==> config.mk <==
export PLATFORM = asap7
export DESIGN_NAME = return_addr_stack_flat
export DESIGN_NICKNAME = d
export VERILOG_FILES = /design/src/rtl/return_addr_stack_if.sv /design/src/rtl/return_addr_stack.sv /design/src/flat_wrapper.sv
export SDC_FILE = /design/constraint.sdc
export NUM_CORES = 1
export LEC_CHECK = 0
export BUFFER_PORTS_ARGS = -buffer_cell BUFx4_ASAP7_75t_R
export CAP_MARGIN = 10
export CORE_UTILIZATION = 46
export CORNER = BC
export DETAILED_ROUTE_END_ITERATION = 10
export GPL_TIMING_DRIVEN = 0
export HOLD_SLACK_MARGIN = 6.0
export PLACE_DENSITY = 0.65
export SYNTH_ARGS = -nofsm -noshare
export SYNTH_HDL_FRONTEND = slang
export SYNTH_SLANG_ARGS = --single-unit
==> constraint.sdc <==
# times in ps, capacitances in fF
create_clock -name clk -period 295 [get_ports clk]
set_input_delay 0 -clock clk [delete_from_list [all_inputs] [get_ports clk]]
set_output_delay 0 -clock clk [all_outputs]
set_load 0.5 [all_outputs]
==> src/rtl/return_addr_stack_if.sv <==
// Return-address stack port bundle: call/return controls in, top/status out.
// master = PC-select side, slave = the stack itself.
interface return_addr_stack_if #(
  parameter int ADDR_W = 12,
  parameter int DEPTH  = 8
);
  localparam int CW = $clog2(DEPTH + 1);

  logic              push;
  logic              pop;
  logic              flush;
  logic              err_clr;
  logic [ADDR_W-1:0] push_data;
  logic [ADDR_W-1:0] top;
  logic [CW-1:0]     count;
  logic              empty;
  logic              full;
  logic              overflow;
  logic              underflow;

  modport master (
    output push, pop, flush, err_clr, push_data,
    input  top, count, empty, full, overflow, underflow
  );

  modport slave (
    input  push, pop, flush, err_clr, push_data,
    output top, count, empty, full, overflow, underflow
  );
endinterface

==> src/rtl/return_addr_stack.sv <==
// Return-address stack: push on call, pop on return, sticky error flags.
// Ports: clk, rst (async active-low), bus (slave: push/pop/flush/err_clr/
// push_data in; top/count/empty/full/overflow/underflow out).
// RAS_CIRCULAR_EN: push on full overwrites the oldest entry instead of
// being dropped.
module return_addr_stack #(
  parameter int ADDR_W = 12,
  parameter int DEPTH  = 8
) (
  input logic                clk,
  input logic                rst,
  return_addr_stack_if.slave bus
);
  localparam int CW = $clog2(DEPTH + 1);
  localparam int PW = $clog2(DEPTH);

  logic [ADDR_W-1:0] mem_q [DEPTH];
  logic [PW-1:0]     tp_q, tp_d;
  logic [CW-1:0]     cnt_q, cnt_d;
  logic              ovf_q, ovf_d;
  logic              unf_q, unf_d;

  logic              we;
  logic [PW-1:0]     waddr;
  logic              ovf_ev;
  logic              unf_ev;
  logic              is_empty;
  logic              is_full;

  assign is_empty = (cnt_q == '0);
  assign is_full  = (cnt_q == CW'(DEPTH));

  always_comb begin
    tp_d   = tp_q;
    cnt_d  = cnt_q;
    we     = 1'b0;
    waddr  = tp_q + PW'(1);
    ovf_ev = 1'b0;
    unf_ev = 1'b0;
    if (bus.flush) begin
      tp_d  = '0;
      cnt_d = '0;
    end else if (bus.push && bus.pop) begin
      if (!is_empty) begin
        // Return then call in one cycle: swap the top in place.
        we    = 1'b1;
        waddr = tp_q;
      end else begin
        unf_ev = 1'b1;
        we     = 1'b1;
        tp_d   = tp_q + PW'(1);
        cnt_d  = CW'(1);
      end
    end else if (bus.push) begin
      if (!is_full) begin
        we    = 1'b1;
        tp_d  = tp_q + PW'(1);
        cnt_d = cnt_q + CW'(1);
      end else begin
        ovf_ev = 1'b1;
`ifdef RAS_CIRCULAR_EN
        // tp wraps onto the oldest slot; count stays saturated.
        we   = 1'b1;
        tp_d = tp_q + PW'(1);
`endif
      end
    end else if (bus.pop) begin
      if (!is_empty) begin
        tp_d  = tp_q - PW'(1);
        cnt_d = cnt_q - CW'(1);
      end else begin
        unf_ev = 1'b1;
      end
    end
    // A fresh error in the clearing cycle must stay visible.
    ovf_d = (ovf_q && !bus.err_clr) || ovf_ev;
    unf_d = (unf_q && !bus.err_clr) || unf_ev;
  end

  always_ff @(posedge clk or negedge rst) begin
    if (!rst) begin
      tp_q  <= '0;
      cnt_q <= '0;
      ovf_q <= 1'b0;
      unf_q <= 1'b0;
    end else begin
      tp_q  <= tp_d;
      cnt_q <= cnt_d;
      ovf_q <= ovf_d;
      unf_q <= unf_d;
    end
  end

  always_ff @(posedge clk) begin
    if (we) begin
      mem_q[waddr] <= bus.push_data;
    end
  end

  assign bus.top       = is_empty ? '0 : mem_q[tp_q];
  assign bus.count     = cnt_q;
  assign bus.empty     = is_empty;
  assign bus.full      = is_full;
  assign bus.overflow  = ovf_q;
  assign bus.underflow = unf_q;
endmodule

==> src/flat_wrapper.sv <==
// flat-port wrapper written by rule: the top's interface ports become plain ports
module return_addr_stack_flat 
#(
  parameter int ADDR_W = 12,
  parameter int DEPTH  = 8
)
  (clk, rst, bus_push, bus_pop, bus_flush, bus_err_clr, bus_push_data, bus_top, bus_count, bus_empty, bus_full, bus_overflow, bus_underflow);
  return_addr_stack_if #(.ADDR_W(ADDR_W), .DEPTH(DEPTH)) bus_i ();
  input logic clk;
  input logic rst;
  input wire logic [$bits(bus_i.push)-1:0] bus_push;
  input wire logic [$bits(bus_i.pop)-1:0] bus_pop;
  input wire logic [$bits(bus_i.flush)-1:0] bus_flush;
  input wire logic [$bits(bus_i.err_clr)-1:0] bus_err_clr;
  input wire logic [$bits(bus_i.push_data)-1:0] bus_push_data;
  output wire logic [$bits(bus_i.top)-1:0] bus_top;
  output wire logic [$bits(bus_i.count)-1:0] bus_count;
  output wire logic [$bits(bus_i.empty)-1:0] bus_empty;
  output wire logic [$bits(bus_i.full)-1:0] bus_full;
  output wire logic [$bits(bus_i.overflow)-1:0] bus_overflow;
  output wire logic [$bits(bus_i.underflow)-1:0] bus_underflow;
  assign bus_i.push = bus_push;
  assign bus_i.pop = bus_pop;
  assign bus_i.flush = bus_flush;
  assign bus_i.err_clr = bus_err_clr;
  assign bus_i.push_data = bus_push_data;
  assign bus_top = bus_i.top;
  assign bus_count = bus_i.count;
  assign bus_empty = bus_i.empty;
  assign bus_full = bus_i.full;
  assign bus_overflow = bus_i.overflow;
  assign bus_underflow = bus_i.underflow;
  return_addr_stack #(.ADDR_W(ADDR_W), .DEPTH(DEPTH)) u_core (.clk(clk), .rst(rst), .bus(bus_i));
endmodule
[Word level (Yosys, flattened, before mapping)]
Memory sizes are Yosys's and may differ from the RTL's.
Index checks and enable logic that the tools add are counted.
W data, S select, Z words.
Storage, ports and cells
  memories kept: 1
  output and inout port bits: 20
  logic and storage cells: 55
  bits in read-only memories: 0
  input bits: 18
  memory bits (writable): 96
  bits in registers: 9
  latch bits: 0
Operators by class
  muxes and demuxes: 32
  $lt $le $gt $ge: 0
  bitwise operators: 0
  shift-type cells: 0
  $add $sub $neg: 4
  reduce and logical (&&, ||, !) cells: 10
  divide/modulo/power cells: 0
  multipliers: 0
  equality and inequality tests: 4
Memories
  u_core.mem_q: depth 8, width 12, read ports 1, clocked after Yosys merged registers in 0, write ports 1, RTL line return_addr_stack.sv:17  | logic [ADDR_W-1:0] mem_q [DEPTH];
Operators by type and width (number)
  $mux W4: 7
  $mux W3: 9
  $mux W1: 15
  $mux W12: 1
  $ne A4 B4 Y1 const B: 2
  $add A4 B1 Y4 const B: 1
  $eq A4 B4 Y1 const B: 1
  $logic_not A4 Y1: 1
  $reduce_and A4 Y1: 1
  $reduce_bool A4 Y1: 1
  $sub A4 B1 Y4 const B: 1
  $add A3 B1 Y3 const B: 1
  $logic_and A1 B1 Y1: 3
  $ne A3 B2 Y1 const B: 1
  $reduce_and A3 Y1: 1
  $sub A3 B1 Y3 const B: 1
  $logic_or A1 B1 Y1: 2
  $logic_not A1 Y1: 1

[Logic depth before layout (Yosys ltp)]
Gate-level depths: netlist (run 1).
  word-level depth: 7
  depth in mapped cells: 10
  depth with buffers taken out: 7

[Worst setup path after synthesis (run 1)]
OpenSTA, ideal clock, no wires.
  kind: register to register
  from: register u_core.cnt_q[2] (netlist: u_core.bus.count[2])
  to: register u_core.cnt_q[2] (netlist: u_core.bus.count[2])
  cell stages (with the launch flop): 10
  slack: 47.3 ps
  path buffers: 2
  arrival: 232.2 ps
  required time: 279.5 ps
  path through: DFFASRHQNx1 -> NAND3x2 -> OR2x6 -> INVx4 -> BUFx6f -> OR3x1 -> OA211x2 -> BUFx6f -> OR5x1 -> OAI21x1
On the way
  elaborated cells on any way between the ends: 14
  those cells by class: add/sub (2); eq/ne (4); mux (6); reduce/logical (2)
RTL lines
  from (decl): RTL line return_addr_stack.sv:19  | logic [CW-1:0] cnt_q, cnt_d;
  from (signal assigned): RTL line return_addr_stack.sv:88  | cnt_q <= cnt_d;
  $logic_not A4 Y1 *: RTL line return_addr_stack.sv:30  | assign is_empty = (cnt_q == '0);
  named net bus_empty: RTL line flat_wrapper.sv:18  | output wire logic [$bits(bus_i.empty)-1:0] bus_empty;
  $ne A4 B4 Y1 (no line) or $ne A3 B2 Y1 (tied branches)
  $reduce_and A4 Y1 (no line) *
Mark *: on every way through the listed nets, which the timed path passes. The rest lies on a longest branch. The select of a mux whose other input is x is not followed.
A chain may end at the register's enable or synchronous reset.

[Final worst setup path (run 1)]
  from: register u_core.tp_q[1]
  to: output bus_top[7]
On the way
  longest elaborated chain between the ends: 2
RTL lines
  from (decl): RTL line return_addr_stack.sv:18  | logic [PW-1:0] tp_q, tp_d;
  from (signal assigned): RTL line return_addr_stack.sv:87  | tp_q <= tp_d;
  $mem_v2 Z8 W12
  $mux W12: RTL line return_addr_stack.sv:100  | assign bus.top = is_empty ? '0 : mem_q[tp_q];
  to (decl): RTL line flat_wrapper.sv:16  | output wire logic [$bits(bus_i.top)-1:0] bus_top;
No other way between the ends.

==> reports/metrics.yaml, run 1 <==
run_status:
  outcome: "finished clean"
floorplanning:
  coreArea_um2: 176.5
  die_h_um: 15.37
  io_pins: 38
  die_w_um: 15.37
  initial_utilization_pct: 46.57
  dieArea_um2: 236.1
  num_rows: 49
sta:
  finalClockSkew_ps: 4.325
  max_slew_margin_pct: 73.03
  tns_ps: 0
  slew_viol_final: 0
  setup_viol: 0
  tightest_slew_ps: 86.29
  fmax_ghz: 3.500
  grt_setup_unrepaired: "no"
  fin_crit_sh_pct: 96.84
  layout_min_cycle_time_ps: 285.7
  finalHoldViolCount: 0
grt:
  grt_max_degree: 17
  grt_pass1_wl_mm: 3.153
  grt_pass1_vias: 6002
  grt_overflow_total: 0
  grt_use_total_pct: 10.95
synth:
  synth.distinct_cells: 39
  ys_seq_elements: 105
  synth_top_cell_area_share_pct: 34.07
  syn_inst: 673
  synth_common_cells: "103 x INVx1, 96 x DFFHQNx1, 58 x AND3x1"
  syn_avg_cell_area_um2: 0.1221
  ys.warnings.count: 1
  synth-seq-area-share_pct: 38.22
  ys.flop_type: "DFFHQNx1"
  yosysMostFrequentCell: "INVx1"
  netlist_area_um2: 82.17
  synth_area_leader_cell: "DFFHQNx1"
  async_flop_share_pct: 8.571
  synth_area_leaders: "DFFHQNx1 34%, OA211x2 7.2%, AND4x1 6.3%, AND3x1 6.2%, AO21x1 5.7%"
flow_run:
  maxCapViolCount: 0
power_and_ir_drop:
  p_sw_share_pct: 35.13
  power_density_mw_per_mm2: 30170
  vdd_ir_drop_max_uv: 8568
  power_frac_seq_pct: 37.4
  combinationalPowerShare_pct: 49.5
  clkPwrFrac_pct: 13.1
  p_switching_mw: 1.009
  p_leak_nw: 59.35
  internal_power_mw: 1.863
final_layout:
  design_area_um2: 95.21
  final_layout_size_suffix_gt1_share_pct: 37.80
  area_delta_synth_final_pct: 15.86
  antenna_cells: 0
  final_nets: 805
detailed_routing:
  wire_per_inst_um: 2.341
  viasPerCell: 7.394
  vias: 6573
  firstDrtPassIters: 4
  drtAntennaViolNets: 0
  drt-initial-drc-count: 192
  drcViolationCount: 0
  routed_wl_mm: 2.081
cts:
  cts_resized: 0
  clk_latency_ps: 51
  cts_sinks: 105
  numCtsBuffers: 9
  root_buffer: "BUFx4"
  cts_tree: "done"
  path_clk_slew_ps: 23
  clk_path_buf_depth: 2
  htreeDepth: 3
worst_setup_path:
  cp-end-kind: "output pin"
  crit_type: "reg -> out"
  path_cells: "BUFx2 -> BUFx2 -> BUFx2 -> OA211x2 -> OR3x1 -> AND3x1 -> BUFx4"
  worstPathRequired_ps: 295
  crit_arrival_ps: 286
  start_kind: "flop"
  r2r_setup_slack_ps: 18
  crit_slowest_cell: "DFFASRHQNx1"
  slowest_delay_ps: 54
  path_max_fanout: 10
  crit_top_cell: "BUFx2"
  reg2reg_depth: 10
placed_design:
  dpl-instance-area_um2: 87.93
  globalplace.congestion: 0.6023
  place.port_buffers: 25
  dpl.hpwl_mm: 1.428
worst_hold_path:
  min_path_cells: 6
  hp-class: "in -> reg"
cell usage in the layout (no fill, tap or decap), types with 9 or more instances in the layout:
master and count:
NAND2x1 54, BUFx3 15, BUFx6f 9, BUFx4 34
OA211x2 51, TIEHIx1 9, OR3x1 27, AND4x1 51
AO21x2 40, INVx1 103, AND3x1 58, DFFASRHQNx1 9
AO21x1 54, BUFx2 115, DFFHQNx1 96
routing by layer:
layer | up-vias | global-route usage [%] | share of wire (%) | wire [um]
M1 | 2502 | - | - | -
M2 | 3584 | 26.45 | 40 | 822
M3 | 445 | 22.20 | 49 | 1020
M4 | 42 | 2.011 | 9.5 | 197
M5 | 0 | 2.480 | 1.9 | 40
M6 | 0 | 0 | 0 | 0
M7 | - | 0 | 0 | 0
worst paths after layout:
kind,to,start
max,bus_top[7],u_core.tp_q[1]
min,u_core.bus.count[2],bus_push
max reg2reg,u_core.mem_q[5][2],u_core.bus.count[2]
min reg2reg,u_core.mem_q[3][10],u_core.mem_q[3][10]
max in group asynchronous,u_core.tp_q[1],rst
min in group asynchronous,u_core.tp_q[0],rst
flip-flops by register name, indices dropped and copies added, names as in the netlist:
register,cells
u_core.bus.count,4
u_core.mem_q,96
u_core.tp_q,3
u_core.bus.underflow,1
u_core.bus.overflow,1
cells by family after synthesis:
group	after synthesis	share of synthesized area, %
AND/OR/NAND/NOR	217	25.85
buffers and inverters	175	12.93
AO/OA/AOI/OAI	169	21.72
flip-flops	105	38.22
XOR/XNOR	5	0.9759
adder cells (fa/ha/maj)	1	0.2484
other	1	0.05323
area by class of cell:
cell class | count | area [um2]
tap | 98 | 2.858
clock inverter | 1 | 0.1166
sequential | 105 | 31.41
fill | 1010 | 81.25
buffer | 69 | 5.905
clock buffer | 15 | 2.129
timing repair buffer | 94 | 7.582
tie | 9 | 0.3937
multi-input combinational | 392 | 40.10
inverter | 106 | 4.724
stage by stage:
stage	util (%)	hold WS, ps	instances	setup slack [ps]	power [mW]
after floorplan	-	-16.90	681	47.30	2.213
after global placement	49.83	7.525	804	29.48	2.466
after detailed placement	49.83	7.987	804	28.21	2.480
after CTS	53.91	6.000	888	11.15	2.863
after global routing	53.95	10.24	889	2.202	2.952
final	53.95	10.59	889	9.319	2.873
critical path: cells and delay by family (launching register included):
kind	cells	cell delay [ps]
buffers and inverters	4	111
AOI/OAI and AO/OA	1	26
and+or+nand+nor	2	39
DFF	1	54
power by group through the flow:
stage	clock [mW]	combinational, mW	sequential (mW)
after floorplan	0	1.13	1.09
after global placement	0	1.37	1.10
after detailed placement	0	1.38	1.10
after CTS	0.378	1.41	1.07
after global routing	0.390	1.48	1.09
final	0.378	1.42	1.07
timing repair:
action | 4_1_cts | 5_1_grt
hold buffers | 68 | 1
endpoints found under the hold margin | 114 | 3
setup buffers | 0 | 0
Power figures use the tool's default switching activity.
==> run 2: changes to the inputs <==
--- a/config.mk
+++ b/config.mk
@@ -7,12 +7,11 @@
 export LEC_CHECK = 0
 export BUFFER_PORTS_ARGS = -buffer_cell BUFx4_ASAP7_75t_R
 export CAP_MARGIN = 10
-export CORE_UTILIZATION = 46
+export CORE_UTILIZATION = 45
 export CORNER = BC
 export DETAILED_ROUTE_END_ITERATION = 10
 export GPL_TIMING_DRIVEN = 0
 export HOLD_SLACK_MARGIN = 6.0
-export PLACE_DENSITY = 0.65
 export SYNTH_ARGS = -nofsm -noshare
 export SYNTH_HDL_FRONTEND = slang
 export SYNTH_SLANG_ARGS = --single-unit
==> run 2 against run 1 <==
Effect of this change: largest cell class unchanged; critical path type unchanged; worst setup slack improved by 2.0 ps; routed wire length is 1.9% higher; design area is 0.15% lower; sequential power is essentially flat; flip-flop and latch count is the same.
==> reports/metrics.yaml, run 2 (synthesis results as in run 1) <==
placed_design:
  dpl.hpwl_mm: 1.492  # +4.5%
  dp.cells: 804  # unchanged
  dpl-instance-area_um2: 87.93  # unchanged
  place.port_buffers: 25  # unchanged
  place_ws_ps: 27.68  # -0.5298 ps
  globalplace.congestion: 0.5835  # -3.1%
cts:
  htreeDepth: 3  # unchanged
  root_buffer: "BUFx4"
  cts_tree: "done"
  cts_resized: 0  # unchanged
  numCtsBuffers: 9  # unchanged
  clk_latency_ps: 50  # about the same
  clk_path_buf_depth: 2  # unchanged
  cts_sinks: 105  # unchanged
  path_clk_slew_ps: 23  # about the same
final_layout:
  layout.cells.most_common: "BUFx2"
  regMostFlops: "u_core.mem_q"
  final_core_util_pct: 53.44  # -0.52 points
  final-instance-count-excl-fill: 890  # +0.11%
  design_area_um2: 95.06  # -0.15%
  layout_common_cells: "115 x BUFx2, 103 x INVx1, 96 x DFFHQNx1"
  area_delta_synth_final_pct: 15.68
  final_nets: 806  # +0.12%
  antenna_cells: 0  # unchanged
  final_layout_size_suffix_gt1_share_pct: 37.88  # +0.079 points
  largest_register_ffs: 96  # unchanged
grt:
  grt_max_degree: 18  # +1
  grt_pass1_vias: 5738  # -4.4%
  grt_overflow_total: 0  # unchanged
  grt_pass1_wl_mm: 3.140  # -0.41%
  grt_use_total_pct: 10.53  # -0.43 points
worst_setup_path:
  crit_slowest_cell: "DFFASRHQNx1"
  worstPathRequired_ps: 295  # about the same
  path_max_fanout: 10  # unchanged
  crit_type: "reg -> out"
  cpLargestDelayFamily: "buffers and inverters"
  path_cells: "BUFx2 -> BUFx2 -> BUFx2 -> OA211x2 -> OR3x1 -> AND3x1 -> BUFx4"
  rr_endpoint: "u_core.mem_q[5][2]"
  crit_buf_inv: 4  # unchanged
  slowest_delay_ps: 55  # about the same
  start_kind: "flop"
  reg2reg_depth: 10  # unchanged
  rr_startpoint: "u_core.bus.count[2]"
  crit_top_cell: "BUFx2"
  r2r_setup_slack_ps: 21  # +3 ps
  crit_arrival_ps: 284  # -2 ps
  cp-end-kind: "output pin"
power_and_ir_drop:
  clkPwrFrac_pct: 12.2  # -0.9 points
  p_sw_share_pct: 36.13  # +1.0 points
  power_density_mw_per_mm2: 30110  # -0.21%
  power_frac_seq_pct: 37.6  # +0.2 points
  vdd_ir_drop_max_uv: 7568  # -12%
  p_switching_mw: 1.034  # +2.5%
  internal_power_mw: 1.828  # -1.9%
  combinationalPowerShare_pct: 50.2  # +0.7 points
  p_leak_nw: 59.15  # -0.35%
  p_total_mw: 2.862  # -0.37%
sta:
  holdWs_ps: 11.18  # +0.5914 ps
  max_slew_margin_pct: 71.34  # -1.7 points
  finalClockSkew_ps: 3.824  # -0.5007 ps
  grt_setup_unrepaired: "no"
  tns_ps: 0  # unchanged
  fin_crit_sh_pct: 96.15  # -0.69 points
  tightest_slew_ps: 91.71  # +5.420 ps
  worst_slack_ps: 11.37  # +2.047 ps
  setup_viol: 0  # unchanged
  slew_viol_final: 0  # unchanged
  finalHoldViolCount: 0  # unchanged
  layout_min_cycle_time_ps: 283.6  # -2.047 ps
  fmax_ghz: 3.526  # +0.72%
floorplanning:
  die_w_um: 15.51  # +0.96%
  num_rows: 49  # unchanged
  initial_utilization_pct: 46.19  # -0.37 points
  dieArea_um2: 240.7  # +1.9%
  io_pins: 38  # unchanged
  die_h_um: 15.51  # +0.96%
  coreArea_um2: 177.9  # +0.81%
worst_hold_path:
  min_path_cells: 6  # unchanged
  holdCritStartpoint: "bus_push"
  holdPathEnd: "u_core.bus.count[3]"
  hp-class: "in -> reg"
detailed_routing:
  routed_wl_mm: 2.121  # +1.9%
  drtAntennaViolNets: 0  # unchanged
  drcViolationCount: 0  # unchanged
  viasPerCell: 7.356  # -0.51%
  wire_per_inst_um: 2.383  # +1.8%
  drt-initial-drc-count: 109  # -43%
  vias: 6547  # -0.40%
  firstDrtPassIters: 4  # unchanged
run_status:
  outcome: "finished clean"
flow_run:
  maxCapViolCount: 0  # unchanged
## run 2: changes by cell type in the layout (fill, tap and decap cells not counted)
| cell | previous run | this run |
|---|---|---|
| BUFx12 | 2 | 0 |
| BUFx4f | 2 | 3 |
| INVx3 | 1 | 2 |
| INVx5 | 0 | 1 |
| INVx6 | 1 | 0 |
| INVx8 | 0 | 1 |
## run 2: worst register-to-register path, stage delays in order (launching register included)
cell and delay, ps:
DFFASRHQNx1 62, NAND3x2 28, OR2x6 24, INVx4 8
BUFx6f 15, NAND2x1 13, AND5x2 44, BUFx3 29
AO21x1 17, OA21x2 15, BUFx2 12
## run 2: how the worst max path moves through the flow
stage / startpoint / slack (ps) / depth (start not counted) / endpoint
global route: u_core.tp_q[1] / 6 / 7 / bus_top[4]
finish: u_core.tp_q[1] / 11 / 7 / bus_top[9]
CTS: u_core.tp_q[1] / 15 / 7 / bus_top[4]
global placement: u_core.bus.count[2] / 27 / 8 / u_core.mem_q[7][6]
detailed placement: u_core.bus.count[2] / 28 / 8 / u_core.mem_q[7][5]
floorplan: u_core.bus.count[2] / 47 / 9 / u_core.bus.count[2]
## run 2: layout make-up
class	instances	area, um2
Multi-Input combinational cell	392	40.10
Tap cell	98	2.858
Inverter	106	4.724
Sequential cell	105	31.41
Clock buffer	13	1.706
Tie cell	9	0.3937
Timing Repair Buffer	95	7.655
Fill cell	985	82.83
Clock inverter	3	0.3208
Buffer	69	5.905
## run 2: what timing repair did
item	CTS	global route
hold buffers	70	0
hold endpoints to repair	114	0
endpoints found under the setup margin	0	0
setup buffers	0	0
## run 2: power groups by stage
stage | combinational [mW] | clock, mW | sequential [mW]
after floorplan | 1.13 | 0 | 1.09
after global placement | 1.39 | 0 | 1.10
after detailed placement | 1.40 | 0 | 1.10
after CTS | 1.43 | 0.351 | 1.08
after global routing | 1.49 | 0.365 | 1.09
final | 1.44 | 0.349 | 1.08
## run 2: layer usage
metal | wire, um | global-route usage, % | vias up
M1 | - | - | 2503
M2 | 889 | 26.84 | 3618
M3 | 995 | 20.54 | 398
M4 | 203 | 1.396 | 28
M5 | 32 | 2.260 | 0
M6 | 0 | 0 | 0
M7 | 0 | 0 | -
==> run 3: changes to the inputs <==
--- a/config.mk
+++ b/config.mk
@@ -7,11 +7,15 @@
 export LEC_CHECK = 0
 export BUFFER_PORTS_ARGS = -buffer_cell BUFx4_ASAP7_75t_R
 export CAP_MARGIN = 10
+export CELL_PAD_IN_SITES_DETAIL_PLACEMENT = 0
+export CELL_PAD_IN_SITES_GLOBAL_PLACEMENT = 1
+export CORE_MARGIN = 1.5
 export CORE_UTILIZATION = 45
 export CORNER = BC
 export DETAILED_ROUTE_END_ITERATION = 10
 export GPL_TIMING_DRIVEN = 0
 export HOLD_SLACK_MARGIN = 6.0
+export PLACE_DENSITY_LB_ADDON = 0.1
 export SYNTH_ARGS = -nofsm -noshare
 export SYNTH_HDL_FRONTEND = slang
 export SYNTH_SLANG_ARGS = --single-unit
==> run 3 against run 2 <==
Effect of this change: sequential share of layout area rose by 0.097 points; via count about the same; global-route usage decreased by 0.76 points; fmax fell by 0.40%; combinational power barely moved; worst setup slack worse by 1.1 ps; clock power decreased by 4%; design area shrank 0.29%; worst hold slack worse by 5.2 ps; clock-buffer cell count fell by 2; first-iteration DRC count increased by 12%; flip-flop and latch count stayed put; largest power group unchanged.
==> reports/metrics.yaml, run 3 (synthesis results as in run 1) <==
final_layout:
  antenna_cells: 0  # unchanged
  layout_common_cells: "113 x BUFx2, 103 x INVx1, 96 x DFFHQNx1"
  final_layout_size_suffix_gt1_share_pct: 37.72  # -0.16 points
  largest_register_ffs: 96  # unchanged
  area_delta_synth_final_pct: 15.35
  regMostFlops: "u_core.mem_q"
  layout.cells.most_common: "BUFx2"
  final_nets: 804  # -0.25%
worst_hold_path:
  holdPathEnd: "u_core.mem_q[3][4]"
  min_path_cells: 5  # -1
  hp-class: "in -> reg"
  holdCritStartpoint: "bus_push_data[4]"
sta:
  setup_viol: 0  # unchanged
  finalHoldViolCount: 0  # unchanged
  max_slew_margin_pct: 70.67  # -0.67 points
  fmax_ghz: 3.512  # -0.40%
  layout_min_cycle_time_ps: 284.8  # +1.142 ps
  tightest_slew_ps: 93.85  # +2.134 ps
  grt_setup_unrepaired: "no"
  slew_viol_final: 0  # unchanged
  tns_ps: 0  # unchanged
  fin_crit_sh_pct: 96.53  # +0.39 points
  finalClockSkew_ps: 4.084  # +0.2598 ps
worst_setup_path:
  crit_type: "reg -> out"
  worstPathRequired_ps: 295  # about the same
  r2r_setup_slack_ps: 14  # -7 ps
  slowest_delay_ps: 55  # about the same
  reg2reg_depth: 9  # -1
  rr_startpoint: "u_core.bus.count[2]"
  crit_top_cell: "BUFx2"
  path_max_fanout: 10  # unchanged
  crit_arrival_ps: 285  # about the same
  rr_endpoint: "u_core.mem_q[3][11]"
  crit_slowest_cell: "DFFASRHQNx1"
  start_kind: "flop"
  cp-end-kind: "output pin"
  path_cells: "BUFx2 -> BUFx3 -> BUFx2 -> OA211x2 -> OR3x1 -> AND3x1 -> BUFx4"
detailed_routing:
  drcViolationCount: 0  # unchanged
  firstDrtPassIters: 4  # unchanged
  drt-initial-drc-count: 122  # +12%
  viasPerCell: 7.366  # +0.13%
  vias: 6541  # -0.092%
  drtAntennaViolNets: 0  # unchanged
  routed_wl_mm: 2.161  # +1.9%
  wire_per_inst_um: 2.434  # +2.1%
floorplanning:
  coreArea_um2: 178.6  # +0.40%
  num_rows: 49  # unchanged
  io_pins: 38  # unchanged
  die_h_um: 16.51  # +6.4%
  die_w_um: 16.51  # +6.4%
  initial_utilization_pct: 46.01  # -0.18 points
  dieArea_um2: 272.7  # +13%
grt:
  grt_overflow_total: 0  # unchanged
  grt_max_degree: 18  # unchanged
  grt_pass1_vias: 5849  # +1.9%
  grt_pass1_wl_mm: 3.258  # +3.8%
  grt_use_total_pct: 9.763  # -0.76 points
cts:
  htreeDepth: 3  # unchanged
  postCtsSetupBuffers: 0  # unchanged
  clk_latency_ps: 51  # about the same
  root_buffer: "BUFx4"
  numCtsBuffers: 9  # unchanged
  cts_sinks: 105  # unchanged
  path_clk_slew_ps: 26  # +2 ps
  clk_path_buf_depth: 2  # unchanged
  cts_tree: "done"
power_and_ir_drop:
  p_total_mw: 2.836  # -0.90%
  p_leak_nw: 58.97  # -0.31%
  vdd_ir_drop_max_uv: 7050  # -6.8%
  power_density_mw_per_mm2: 29920  # -0.61%
placed_design:
  globalplace.congestion: 0.5713  # -2.1%
  place.port_buffers: 25  # unchanged
  dpl.hpwl_mm: 1.519  # +1.8%
run_status:
  outcome: "finished clean"
flow_run:
  maxCapViolCount: 0  # unchanged
[run 3: cell types whose count changed in the layout (fill, tap and decap cells not counted), sizes merged]
cell  delta
BUF      -4
INV      +2
[run 3: critical path, delay by kind of cell, from the launching register on]
family	cells	cell delay, ps
AOI/OAI and AO/OA	1	26
buffers and inverters	4	105
DFF	1	55
and+or+nand+nor	2	41
[run 3: power by group]
part | internal (mW) | switching, mW
clock network | 0.135 | 0.199
logic | 0.728 | 0.698
registers | 0.948 | 0.128
[run 3: stage by stage]
stage	setup WS, ps	instances	cell area (um2)	hold slack (ps)	utilization (%)
6_report	10.22	888	94.78	5.969	53.07
5_1_grt	2.984	888	94.78	6.366	53.07
4_1_cts	5.922	888	94.77	6.095	53.06
3_3_place_gp	25.05	804	87.93	7.804	49.23
3_5_place_dp	26.44	804	87.93	7.766	49.23
2_1_floorplan	47.30	681	82.52	-16.90	-
[run 3: how the worst max path moves through the flow]
stage	startpoint	end	slack [ps]
finish	u_core.tp_q[1]	bus_top[5]	10
global route	u_core.tp_q[1]	bus_top[5]	3
CTS	u_core.tp_q[1]	bus_top[5]	6
detailed placement	u_core.bus.count[2]	u_core.mem_q[6][5]	26
global placement	u_core.bus.count[2]	u_core.mem_q[6][5]	25
floorplan	u_core.bus.count[2]	u_core.bus.count[2]	47
[run 3: repair_timing]
item	4_1_cts	5_1_grt
endpoints found under the hold margin	114	0
setup endpoints to repair	0	6
hold buffers	68	0
gates resized for setup	0	1
[run 3: final cells by class]
class                   instances  area (um2)
plain buffers                  69       5.919
fillers                      1022       83.82
clock buffers                  11       1.429
multi-input cells             392       40.10
flip-flops and latches        105       31.41
repair buffers                 93       7.509
clock inverters                 5      0.4520
inverters                     106       4.724
well taps                      98       2.858
tie cells                       9      0.3937
[run 3: per-layer routing]
| metal | vias up | track usage, % | wire length [um] |
|---|---|---|---|
| M7 | - | 0 | 0 |
| M6 | 0 | 0 | 0 |
| M5 | 0 | 1.465 | 31 |
| M4 | 39 | 2.729 | 214 |
| M3 | 410 | 18.59 | 1004 |
| M2 | 3593 | 24.70 | 910 |
| M1 | 2499 | - | - |
